File: src/rtl/quick_spi_cmd_queue.sv
// Command queue and launch sequencer in front of the quick_spi master. It buffers host
// writes, launches them one at a time, and watches ss_n to tell when each one is done.
// Define QUICK_SPI_CMDQ_FLUSH_EN to add the synchronous flush input.
module quick_spi_cmd_queue #(
  parameter int DATA_WIDTH       = 16,
  parameter int NUMBER_OF_SLAVES = 2,
  parameter int FIFO_DEPTH       = 4,
  parameter int GAP_CYCLES       = 2,
  parameter int START_TIMEOUT    = 8
) (
  input  logic                            clk,
  input  logic                            reset_n,
  input  logic                            cmd_valid,
  output logic                            cmd_ready,
  input  logic [NUMBER_OF_SLAVES-1:0]     cmd_slave,
  input  logic [DATA_WIDTH-1:0]           cmd_data,
  output logic                            start_transaction,
  output logic [NUMBER_OF_SLAVES-1:0]     slave,
  output logic [DATA_WIDTH-1:0]           outgoing_data,
  input  logic [NUMBER_OF_SLAVES-1:0]     spi_ss_n,
  output logic                            busy,
  output logic [$clog2(FIFO_DEPTH):0]     fifo_level,
  output logic [15:0]                     tx_count,
  output logic                            timeout_err,
  input  logic                            err_clear,
`ifdef QUICK_SPI_CMDQ_FLUSH_EN
  input  logic                            flush,
`endif
  output logic [1:0]                      dbg_state
);

  // Host side: cmd_valid/cmd_ready transfer one command on every clk edge where both
  // are high; cmd_ready depends only on the registered level, never on cmd_valid.

  localparam int PTR_W   = $clog2(FIFO_DEPTH);
  localparam int LVL_W   = $clog2(FIFO_DEPTH) + 1;
  localparam int TMR_MAX = (START_TIMEOUT > GAP_CYCLES) ? START_TIMEOUT : GAP_CYCLES;
  localparam int TMR_W   = (TMR_MAX > 1) ? $clog2(TMR_MAX + 1) : 1;

  localparam logic [TMR_W-1:0] START_LAST = TMR_W'(START_TIMEOUT - 1);
  localparam logic [TMR_W-1:0] GAP_LAST   = TMR_W'((GAP_CYCLES > 0) ? GAP_CYCLES - 1 : 0);
  localparam logic [LVL_W-1:0] LVL_FULL   = LVL_W'(FIFO_DEPTH);

  typedef enum logic [1:0] {
    S_IDLE         = 2'd0,
    S_WAIT_SELECT  = 2'd1,
    S_WAIT_RELEASE = 2'd2,
    S_GAP          = 2'd3
  } state_t;

  state_t                        state_q, state_d;
  logic [TMR_W-1:0]              timer_q, timer_d;
  logic [PTR_W-1:0]              wr_ptr_q, wr_ptr_d;
  logic [PTR_W-1:0]              rd_ptr_q, rd_ptr_d;
  logic [LVL_W-1:0]              level_q, level_d;
  logic [NUMBER_OF_SLAVES-1:0]   slave_q, slave_d;
  logic [DATA_WIDTH-1:0]         data_q, data_d;
  logic                          start_q, start_d;
  logic [15:0]                   tx_q, tx_d;
  logic                          err_q, err_d;

  logic [NUMBER_OF_SLAVES-1:0]   mem_slave_q [FIFO_DEPTH];
  logic [NUMBER_OF_SLAVES-1:0]   mem_slave_d [FIFO_DEPTH];
  logic [DATA_WIDTH-1:0]         mem_data_q  [FIFO_DEPTH];
  logic [DATA_WIDTH-1:0]         mem_data_d  [FIFO_DEPTH];

  logic push;
  logic launch;
  logic ss_idle;
  logic err_set;
  logic flush_now;

`ifdef QUICK_SPI_CMDQ_FLUSH_EN
  assign flush_now = flush;
`else
  assign flush_now = 1'b0;
`endif

  assign cmd_ready = (level_q != LVL_FULL);
  assign push      = cmd_valid && cmd_ready;
  assign launch    = (state_q == S_IDLE) && (level_q != '0);
  assign ss_idle   = &spi_ss_n;

  // Sequencer: a launch is only ever decided in IDLE, so the master cannot be
  // re-triggered while a transfer or the post-transfer gap is still running.
  always_comb begin
    state_d = state_q;
    timer_d = timer_q;
    start_d = 1'b0;
    slave_d = slave_q;
    data_d  = data_q;
    tx_d    = tx_q;
    err_set = 1'b0;
    case (state_q)
      S_IDLE: begin
        if (launch) begin
          start_d = 1'b1;
          slave_d = mem_slave_q[rd_ptr_q];
          data_d  = mem_data_q[rd_ptr_q];
          timer_d = '0;
          state_d = S_WAIT_SELECT;
        end
      end
      S_WAIT_SELECT: begin
        if (!ss_idle) begin
          state_d = S_WAIT_RELEASE;
        end else if (timer_q == START_LAST) begin
          err_set = 1'b1;
          timer_d = '0;
          state_d = (GAP_CYCLES == 0) ? S_IDLE : S_GAP;
        end else begin
          timer_d = timer_q + TMR_W'(1);
        end
      end
      S_WAIT_RELEASE: begin
        if (ss_idle) begin
          tx_d    = tx_q + 16'd1;
          timer_d = '0;
          state_d = (GAP_CYCLES == 0) ? S_IDLE : S_GAP;
        end
      end
      S_GAP: begin
        if (timer_q == GAP_LAST) begin
          timer_d = '0;
          state_d = S_IDLE;
        end else begin
          timer_d = timer_q + TMR_W'(1);
        end
      end
      default: state_d = S_IDLE;
    endcase
  end

  // Storage and pointers; a flush realigns the write pointer to the post-pop read pointer.
  always_comb begin
    mem_slave_d = mem_slave_q;
    mem_data_d  = mem_data_q;
    wr_ptr_d    = wr_ptr_q;
    rd_ptr_d    = rd_ptr_q;
    level_d     = level_q;
    if (push && !flush_now) begin
      mem_slave_d[wr_ptr_q] = cmd_slave;
      mem_data_d[wr_ptr_q]  = cmd_data;
      wr_ptr_d              = wr_ptr_q + PTR_W'(1);
    end
    if (launch) begin
      rd_ptr_d = rd_ptr_q + PTR_W'(1);
    end
    if (push && !launch) begin
      level_d = level_q + LVL_W'(1);
    end else if (launch && !push) begin
      level_d = level_q - LVL_W'(1);
    end
    if (flush_now) begin
      wr_ptr_d = rd_ptr_d;
      level_d  = '0;
    end
  end

  // A set in the same cycle as err_clear must survive, so it is applied last.
  always_comb begin
    err_d = err_q;
    if (err_clear) begin
      err_d = 1'b0;
    end
    if (err_set) begin
      err_d = 1'b1;
    end
  end

  always_ff @(posedge clk) begin
    if (!reset_n) begin
      state_q  <= S_IDLE;
      timer_q  <= '0;
      wr_ptr_q <= '0;
      rd_ptr_q <= '0;
      level_q  <= '0;
      slave_q  <= '0;
      data_q   <= '0;
      start_q  <= 1'b0;
      tx_q     <= '0;
      err_q    <= 1'b0;
    end else begin
      state_q  <= state_d;
      timer_q  <= timer_d;
      wr_ptr_q <= wr_ptr_d;
      rd_ptr_q <= rd_ptr_d;
      level_q  <= level_d;
      slave_q  <= slave_d;
      data_q   <= data_d;
      start_q  <= start_d;
      tx_q     <= tx_d;
      err_q    <= err_d;
    end
  end

  // Entry contents need no reset; only the pointers and level define what is valid.
  always_ff @(posedge clk) begin
    mem_slave_q <= mem_slave_d;
    mem_data_q  <= mem_data_d;
  end

  assign start_transaction = start_q;
  assign slave             = slave_q;
  assign outgoing_data     = data_q;
  assign busy              = (state_q != S_IDLE);
  assign fifo_level        = level_q;
  assign tx_count          = tx_q;
  assign timeout_err       = err_q;
  assign dbg_state         = state_q;

endmodule

File: config.mk
export PLATFORM = asap7
export DESIGN_NAME = quick_spi_cmd_queue
export DESIGN_NICKNAME = d
export VERILOG_FILES = /design/src/rtl/quick_spi_cmd_queue.sv
export SDC_FILE = /design/constraint.sdc
export NUM_CORES = 1
export LEC_CHECK = 0
export BUFFER_PORTS_ARGS = -buffer_cell BUFx4_ASAP7_75t_R
export CAP_MARGIN = 10
export CORE_UTILIZATION = 40
export CORNER = WC
export CTS_CLUSTER_SIZE = 10
export DETAILED_ROUTE_END_ITERATION = 16
export SLEW_MARGIN = 40
export SYNTH_ARGS = -nofsm -noshare
export SYNTH_HDL_FRONTEND = slang
export SYNTH_SLANG_ARGS = --single-unit
File: constraint.sdc
# times in ps, capacitances in fF
create_clock -name clk -period 882 [get_ports clk]
set_input_delay 176.4 -clock clk [delete_from_list [all_inputs] [get_ports clk]]
set_output_delay 176.4 -clock clk [all_outputs]
set_load 3 [all_outputs]
### Word-level counts from Yosys, hierarchy flattened

Index checks and enable logic that the tools add are counted.

* flip-flop bits (word level): 121
* bits of input ports: 24
* logic and storage cells: 90
* output and inout bits: 43

* add/sub/neg operators: 6
* order comparisons: 3
* multiplexer cells: 32
* bitwise operators: 2
* reductions and logical operators: 18
* equality and inequality tests: 11

Operator list (count)
* $bwmux W64: 1
* $mux W16: 3
* $bmux W16 S2: 1
* $demux W16 S2: 1
* $mux W4: 5
* $add A16 B1 Y16 const B: 1
* $mux W2: 8
* $pmux W4 S4: 1
* $bwmux W8: 1
* $ne A2 B2 Y1 const B: 4
* $pmux W2 S4: 1
* $ge A3 B3 Y1 const B: 2
* $mux W1: 6
* $mux W3: 2
* $ne A3 B3 Y1 const B: 2
* $not A2 Y3: 2
* $reduce_and A2 Y1: 3
* $reduce_and A3 Y1: 2
* $reduce_bool A2 Y1: 3
* $logic_and A1 B1 Y1: 5
* $add A2 B1 Y2 const B: 2
* $add A4 B1 Y4 const B: 1
* $bmux W2 S2: 1
* $demux W2 S2: 1
* 11 further kinds: 13

### Logic depth before layout (Yosys ltp)

Gate-level depths: netlist (run 1).

* depth after elaboration: 6
* gate-level depth with buffers: 7
* mapped depth without buffers: 5

### Worst setup path after synthesis (run 1)

OpenSTA, ideal clock, no wires.

* kind: input to register
* start: in spi_ss_n[0]
* end: reg tx_q[4] (netlist: tx_count[4])
* slack: 456.2 ps
* arrival time: 398.2 ps
* required time: 854.4 ps
* cell stages on the path: 6
* cells stage by stage: AND2x2 -> AND4x1 -> BUFx2 -> AO21x1 -> OA211x2 -> BUFx2

* cells in the longest elaborated chain, start to end: 1

RTL lines
* start: declaration: line 20 `input logic [NUMBER_OF_SLAVES-1:0] spi_ss_n,`
* $reduce_and A3 Y1 (no source line)
* end signal: assignment: line 192 `tx_q <= tx_d;`
* end: declaration: line 59 `logic [15:0] tx_q, tx_d;`

No other way between the ends.
A chain may end at the register's enable or synchronous reset.

### Worst setup path in the final report (run 1)

* start: reg state_q[1] (netlist: dbg_state[1])
* end: out busy

* cells in the longest elaborated chain, start to end: 1

RTL lines
* start: declaration: line 51 `state_t state_q, state_d;`
* start signal: assignment: line 184 `state_q <= state_d;`
* $reduce_bool A2 Y1: line 206 `assign busy = (state_q != S_IDLE);`
* end: declaration: line 21 `output logic busy,`

No other way between the ends.

==> impl_metrics.tcl, run 1 <==
set metrics [dict create \
    htree_num_levels 4 \
    slew_viol_final 0 \
    grt_pass1_wl_microns 2659 \
    initial_core_util_pct 40.88 \
    io_buffers 66 \
    max_cap_violations 0 \
    synth_area_sq_um 84.97 \
    ys_ff_latch 121 \
    critical_path_class "reg -> out" \
    ys.flop_type "DFFHQNx1" \
    grt_max_degree 53 \
    num_io_pins 67 \
    viasPerCell 7.127 \
    yosysMostFrequentCell "DFFHQNx1" \
    r2r_cells 5 \
    dr.pass1.iters 4 \
    grtUsageTotal_pct 7.453 \
    multi_input_area_sq_um 39.44 \
    hold_path.class "reg -> reg" \
    finalSetupViolCount 0 \
    die_w_microns 16.57 \
    wl_m2_microns 732 \
    hold_violations 0 \
    fin_skew_ps 7.897 \
    rows 53 \
    grt_pass1_vias 5340 \
    worstMarginPinSlew_ps 183.9 \
    wl_m4_microns 132 \
    slew_headroom_pct 42.52 \
    drtAntennaViolNets 0 \
    crit_fanout 13 \
    grt_overflow 0 \
    hold_depth 1 \
    powerDensity_nw_per_um2 5493 \
    wire_per_inst_microns 2.042 \
    peakVddDrop_v 0.001586 \
    fp.dieH_microns 16.57 \
    nFillCells 1053 \
    arrival_ps 467 \
    final-seq-area_sq_um 35.31 \
    synthArstFlopShare_pct 0 \
    synth_fp_nets 706 \
    synth_common_cells "DFFHQNx1, INVx1, AND3x1" \
    cp-start-kind "flop" \
    numCtsBuffers 17 \
    clockBufferDepth 2 \
    power_mw 0.5298 \
    hold_buffers 0 \
    clock.fmax_mhz 1555 \
    gp_congestion 0.5409 \
    synth_largest_area_cell "DFFHQNx1" \
    synth_cell_types 33 \
    cts_root_buffer "BUFx4" \
    dieArea_sq_um 274.7 \
    rsz0062_at_grt "false" \
    tns_ps 0 \
    post-cts-setup-buffers 0 \
    antenna_cells 0 \
    hpwl_microns 1151 \
    nNetsFinal 741 \
    cts_tree "built" \
    cts_resized 0 \
    worstSetupEndpointType "primary output" \
    m3WireLength_microns 805 \
    syn_inst 682 \
    outcome "finished, final reports clean" \
    drt_iter0_drc 97 \
    cts_num_sinks 121 \
    netlist.area_leader.share_pct 41.52 \
    syn_area_per_cell_sq_um 0.1246 \
    p_leak_nw 1298 \
    num_vias 5951 \
    finalCritPeriodShare_pct 72.92 \
    core_area_sq_um 207.9 \
    drive_above_1_share_pct 35.67 \
    clk_pin_slew_worst_paths_ps 21 \
    synth-seq-area-share_pct 41.52 \
    required_ps 706 \
    area_growth_pct 13.52 \
    wl_microns 1705 \
    drc 0 \
    clkLatencyLatePin_ps 122 \
    min_period_ps 643.1 \
    yosysWarnings 1 \
    synth_area_leaders "DFFHQNx1, OA211x2, AND3x1, INVx1, AO21x1" \
]
[critical path, stage by stage, from the launching register on]
cell and delay, ps:
DFFHQNx1 136, AND2x4 67, INVx1 66, BUFx4 72
[area by class of cell]
class	instances	share of cell area [%]
clock inverters	2	0.1511
flip-flops and latches	121	36.61
repair buffers	78	8.510
inverters	106	4.852
multi-input cells	393	40.89
well taps	106	3.204
clock buffers	29	5.789
[kinds of logic (layout without fill, tap and decap cells)]
| family | Yosys count | count (layout) | synth area share, % |
|---|---|---|---|
| AND/OR/NAND/NOR | 191 | 191 | 20.95 |
| XOR/XNOR | 4 | 4 | 0.7550 |
| AO/OA/AOI/OAI | 198 | 198 | 24.71 |
| flip-flops | 121 | 121 | 41.52 |
| buffers and inverters | 168 | 215 | 12.06 |
[flip-flops by register name, indices dropped and copies added, names as in the netlist, 3 cells and up]
name and flops:
outgoing_data 16, mem_data_q 64, fifo_level 3, timer_q 4, tx_count 16, mem_slave_q 8
[report_power, final]
group	internal [mW]	total (mW)	switching (mW)	leakage, nW
sequential	0.181	0.203	0.0215	340
combinational	0.0901	0.174	0.0834	842
clock	0.102	0.153	0.0510	116
[per-layer routing]
layer / global-route usage, % / up-vias / share of wire [%]
M5: 1.806 / 0 / 2.0
M2: 17.58 / 3231 / 43
M4: 2.420 / 49 / 7.7
M3: 14.54 / 307 / 47
M6: 0 / 0 / 0
M1: - / 2364 / -
M7: 0 / - / 0
[final timing paths]
check	to	slack, ps	from
hold / removal	tx_count[14]	87	tx_count[14]
hold reg to reg	tx_count[14]	87	tx_count[14]
setup / recovery	busy	239	dbg_state[1]
setup reg to reg	outgoing_data[0]	385	rd_ptr_q[0]
[per-stage QoR]
stage / util (%) / setup slack (ps) / std cells / hold slack [ps] / instance area [sq um]
final: 46.41 / 238.9 / 835 / 87.32 / 96.46
after CTS: 46.27 / 237.7 / 833 / 87.22 / 96.17
after detailed placement: 43.51 / 359.7 / 802 / 86.99 / 90.44
after floorplan: - / 456.2 / 682 / 80.54 / 84.97
after global routing: 46.41 / 216.5 / 835 / 89.92 / 96.46
after global placement: 43.07 / 315.0 / 796 / 83.36 / 89.54
[cells in the final DEF, fill, tap and decap left out, types with 11 or more instances in the layout]
cell,n
AOI21x1,20
BUFx10,19
INVx1,104
BUFx4,67
AO21x1,51
AND2x2,11
OA21x2,20
AO21x2,42
OR3x1,25
DFFHQNx1,119
AND3x1,70
NAND2x1,43
OA211x2,54
Power figures use the tool's default switching activity.
==> inputs of run 2 (changes only) <==
clock period = 630 ps   (was 882 ps; I/O delays follow)
==> run 2 against run 1 <==
  * Utilization grew 0.30 points
  * Clock skew fell by 0.36 ps
  * Clock-buffer cell count did not move
  * Sequential share of layout area is 0.22 points lower
  * Wire length up 0.59%
  * Setup slack got worse by 150 ps
  * Non-clock buffer count shrank 1
  * Flip-flop and latch count did not move
  * Power increased by 46%
  * Via count decreased by 0.74%
==> impl_metrics.tcl, run 2 (same netlist as run 1, synthesis figures left out) <==
set metrics [dict create \
    clk_pin_slew_worst_paths_ps 22 \
    numCtsBuffers 17 \
    drive_above_1_share_pct 35.67 \
    wl_microns 1715 \
    dieArea_sq_um 274.7 \
    nNetsFinal 740 \
    hold_ws_ps 51.25 \
    io_buffers 66 \
    fin_skew_ps 7.533 \
    num_vias 5907 \
    slew_headroom_pct 41.90 \
    clkLatencyLatePin_ps 123 \
    final_cell_mix "DFFHQNx1, INVx1, AND3x1, BUFx4, OA211x2" \
    required_ps 504 \
    place_ws_ps 150.2 \
    fp.dieH_microns 16.57 \
    worstSetupEndpointType "primary output" \
    min_period_ps 543.7 \
    largest_register "mem_data_q" \
    grt_pass1_vias 5466 \
    place_area_sq_um 90.41 \
    area_growth_pct 14.26 \
    initial_core_util_pct 40.88 \
    grtUsageTotal_pct 7.641 \
    final_area_sq_um 97.09 \
    nFillCells 1017 \
    max_cap_violations 0 \
    core_area_sq_um 207.9 \
    largest_reg_flops 64 \
    dr.pass1.iters 4 \
    drtAntennaViolNets 0 \
    antenna_cells 0 \
    wire_per_inst_microns 2.054 \
    grt_overflow 0 \
    clockBufferDepth 2 \
    cts_tree "built" \
    tns_ps 0 \
    crit_fanout 13 \
    finalNonFillerCells 835 \
    htree_num_levels 4 \
    hold_buffers 0 \
    cts_num_sinks 121 \
    drc 0 \
    num_io_pins 67 \
    gp_congestion 0.5382 \
    worstMarginPinSlew_ps 185.9 \
    drt_iter0_drc 166 \
    p_leak_nw 1308 \
    rows 53 \
    setup_slack_ps 86.27 \
    slew_viol_final 0 \
    rsz0062_at_grt "false" \
    arrival_ps 418 \
    critical_path_class "reg -> out" \
    outcome "finished, final reports clean" \
    cts_resized 0 \
    grt_pass1_wl_microns 2734 \
    placed_cells 803 \
    cp-start-kind "flop" \
    hold_violations 0 \
    layout.cells.most_common "DFFHQNx1" \
    die_w_microns 16.57 \
    peakVddDrop_v 0.001999 \
    finalSetupViolCount 0 \
    powerDensity_nw_per_um2 7961 \
    grt_max_degree 53 \
    cts_root_buffer "BUFx4" \
    finalCritPeriodShare_pct 86.31 \
    clock.fmax_mhz 1839 \
    hpwl_microns 1169 \
    hold_path.class "in -> reg" \
    viasPerCell 7.074 \
    post-cts-setup-buffers 0 \
]
## run 2: changes by cell type in the layout (fill, tap and decap cells not counted)
cell | previous run | this run
INVx2 | 1 | 2
BUFx24 | 2 | 4
BUFx5 | 0 | 1
DFFHQNx3 | 0 | 1
BUFx3 | 1 | 2
DFFHQNx2 | 2 | 1
BUFx2 | 5 | 7
BUFx4f | 5 | 1
BUFx10 | 19 | 22
INVx3 | 3 | 1
INVx5 | 0 | 2
BUFx6f | 8 | 2
## run 2: metrics by stage
stage	util [%]	power, mW
after floorplan	-	0.5021
after global placement	43.25	0.5313
after detailed placement	43.49	0.5339
after CTS	46.71	0.7764
after global routing	46.71	0.7968
final	46.71	0.7729
## run 2: where the power goes
part / switching (mW) / total [mW] / internal (mW) / leakage, nW
clock: 0.0757 / 0.246 / 0.170 / 139
combinational: 0.115 / 0.242 / 0.126 / 828
sequential: 0.0318 / 0.285 / 0.253 / 341
## run 2: final timing paths
kind | slack (ps) | depth (start not counted) | from | endpoint
worst max-delay path | 86 | 3 | dbg_state[1] | busy
worst min-delay path | 51 | 2 | cmd_data[8] | mem_data_q[56]
worst max register to register | 148 | 5 | fifo_level[0] | mem_data_q[13]
worst min register to register | 83 | 1 | tx_count[14] | tx_count[14]
## run 2: layer usage
layer  global-route usage, %  vias up  wire length [microns]
M7                         0        -                      0
M6                         0        0                      0
M5                     1.806        0                     36
M4                     2.546       55                    118
M3                     14.99      313                    826
M2                     17.91     3176                    733
M1                         -     2363                      -
## run 2: area by class of cell
cell class,instances,area [sq um],share of cell area (%)
Multi-Input combinational cell,393,39.44,40.62
Sequential cell,121,35.33,36.39
Timing Repair Buffer,77,7.888,8.124
Clock buffer,29,6.401,6.593
Inverter,106,4.666,4.806
Tap cell,106,3.091,3.184
Clock inverter,3,0.2770,0.2853
## run 2: worst max-delay path, stage by stage (launching register included)
cell and delay, ps:
DFFHQNx1 137, AND2x4 68, INVx1 35, BUFx4 52
==> inputs of run 3 (changes only) <==
BUFFER_PORTS_ARGS = not set   (was -buffer_cell BUFx4_ASAP7_75t_R)
DONT_BUFFER_PORTS = 1   (was not set)
GPL_TIMING_DRIVEN = 0   (was not set)
==> run 3 against run 2 <==
  * Flip-flop and latch count stayed put
  * Power is 4.7% lower
  * Non-clock buffer count is 15 lower
  * Clock-buffer cell count is 1 higher
  * Final cell count is 1.8% lower
==> impl_metrics.tcl, run 3 (same netlist as run 1, synthesis figures left out) <==
set metrics [dict create \
    finalCritPeriodShare_pct 76.36 \
    placed_cells 788 \
    grt_use_m3_pct 16.65 \
    final_cell_mix "DFFHQNx1, INVx1, AND3x1, OA211x2, AO21x1" \
    grt_overflow 0 \
    critical_path_class "reg -> out" \
    antenna_cells 0 \
    cts_tree "built" \
    htree_num_levels 4 \
    slew_viol_final 0 \
    final_util_pct 45.07 \
    clkLatencyLatePin_ps 123 \
    wl_microns 1862 \
    place_area_sq_um 88.06 \
    cts_num_sinks 121 \
    m2_usage_pct 18.14 \
    hold_buffers 0 \
    clk_pin_slew_worst_paths_ps 21 \
    grt_max_degree 17 \
    max_cap_violations 0 \
    num_vias 5888 \
    clock.fmax_mhz 2079 \
    outcome "finished, final reports clean" \
    wire_per_inst_microns 2.271 \
    die_w_microns 16.57 \
    hold_violations 0 \
    rows 53 \
    place_ws_ps 236.9 \
    tns_ps 0 \
    worstMarginPinSlew_ps 99.74 \
    cp-start-kind "flop" \
    min_period_ps 481.0 \
    drive_above_1_share_pct 33.89 \
    arrival_ps 355 \
    powerDensity_nw_per_um2 7864 \
    hold_ws_ps 10.17 \
    grt_pass1_wl_microns 2887 \
    drc 0 \
    drt_iter0_drc 120 \
    required_ps 504 \
    slew_headroom_pct 68.83 \
    hpwl_microns 1351 \
    crit_fanout 10 \
    nNetsFinal 725 \
    setup_slack_ps 149.0 \
    core_area_sq_um 207.9 \
    largest_register "mem_data_q" \
    p_leak_nw 1195 \
    dr.pass1.iters 4 \
    grt_pass1_vias 5449 \
    peakVddDrop_v 0.002627 \
    drtAntennaViolNets 0 \
    finalSetupViolCount 0 \
    hold_path.class "in -> reg" \
    gp_congestion 0.5744 \
    dieArea_sq_um 274.7 \
    clockBufferDepth 2 \
    cts_root_buffer "BUFx4" \
    num_io_pins 67 \
    grt-busiest-layer "M2" \
    power_mw 0.7367 \
    fin_skew_ps 7.865 \
    viasPerCell 7.180 \
    grt_util_m4_pct 3.264 \
    initial_core_util_pct 40.88 \
    finalNonFillerCells 820 \
    fp.dieH_microns 16.57 \
    layout.cells.most_common "DFFHQNx1" \
    post-cts-setup-buffers 0 \
    grtUsageTotal_pct 8.278 \
    area_growth_pct 10.24 \
    rsz0062_at_grt "false" \
    numCtsBuffers 17 \
    worstSetupEndpointType "primary output" \
    io_buffers 0 \
    final_area_sq_um 93.68 \
    largest_reg_flops 64 \
    cts_resized 0 \
]
## run 3: changes by cell type in the layout (fill, tap and decap cells not counted), sizes merged
cell  change
INV       -1
BUF      -14
## run 3: power by group
group | switching [mW] | total (mW) | internal [mW]
sequential | 0.0188 | 0.272 | 0.253
combinational | 0.131 | 0.256 | 0.125
clock | 0.0712 | 0.209 | 0.137
## run 3: routing by layer
layer / wire length [microns] / up-vias
M1: - / 2333
M4: 177 / 59
M7: 0 / -
M2: 734 / 3189
M6: 0 / 0
M3: 900 / 307
M5: 49 / 0
## run 3: layout make-up
type | instances | area (sq um)
buffer | 62 | 5.599
clock buffer | 30 | 5.468
clock inverter | 2 | 0.1458
fill | 1065 | 114.2
inverter | 106 | 4.651
multi-input combinational | 393 | 39.44
sequential | 121 | 35.28
tap | 106 | 3.091
## run 3: path summary, 6_finish.rpt
| kind | slack [ps] | endpoint | depth (start not counted) | start |
|---|---|---|---|---|
| hold reg to reg | 83 | tx_count[14] | 1 | tx_count[14] |
| setup reg to reg | 233 | mem_data_q[10] | 6 | fifo_level[0] |
| hold / removal | 10 | mem_data_q[56] | 1 | cmd_data[8] |
| setup / recovery | 149 | busy | 4 | dbg_state[0] |
## run 3: worst max-delay path, cell delays in order (launching register included)
cell	delay, ps
DFFHQNx1	78
BUFx4f	43
AND2x4	41
INVx1	20
BUFx3	45
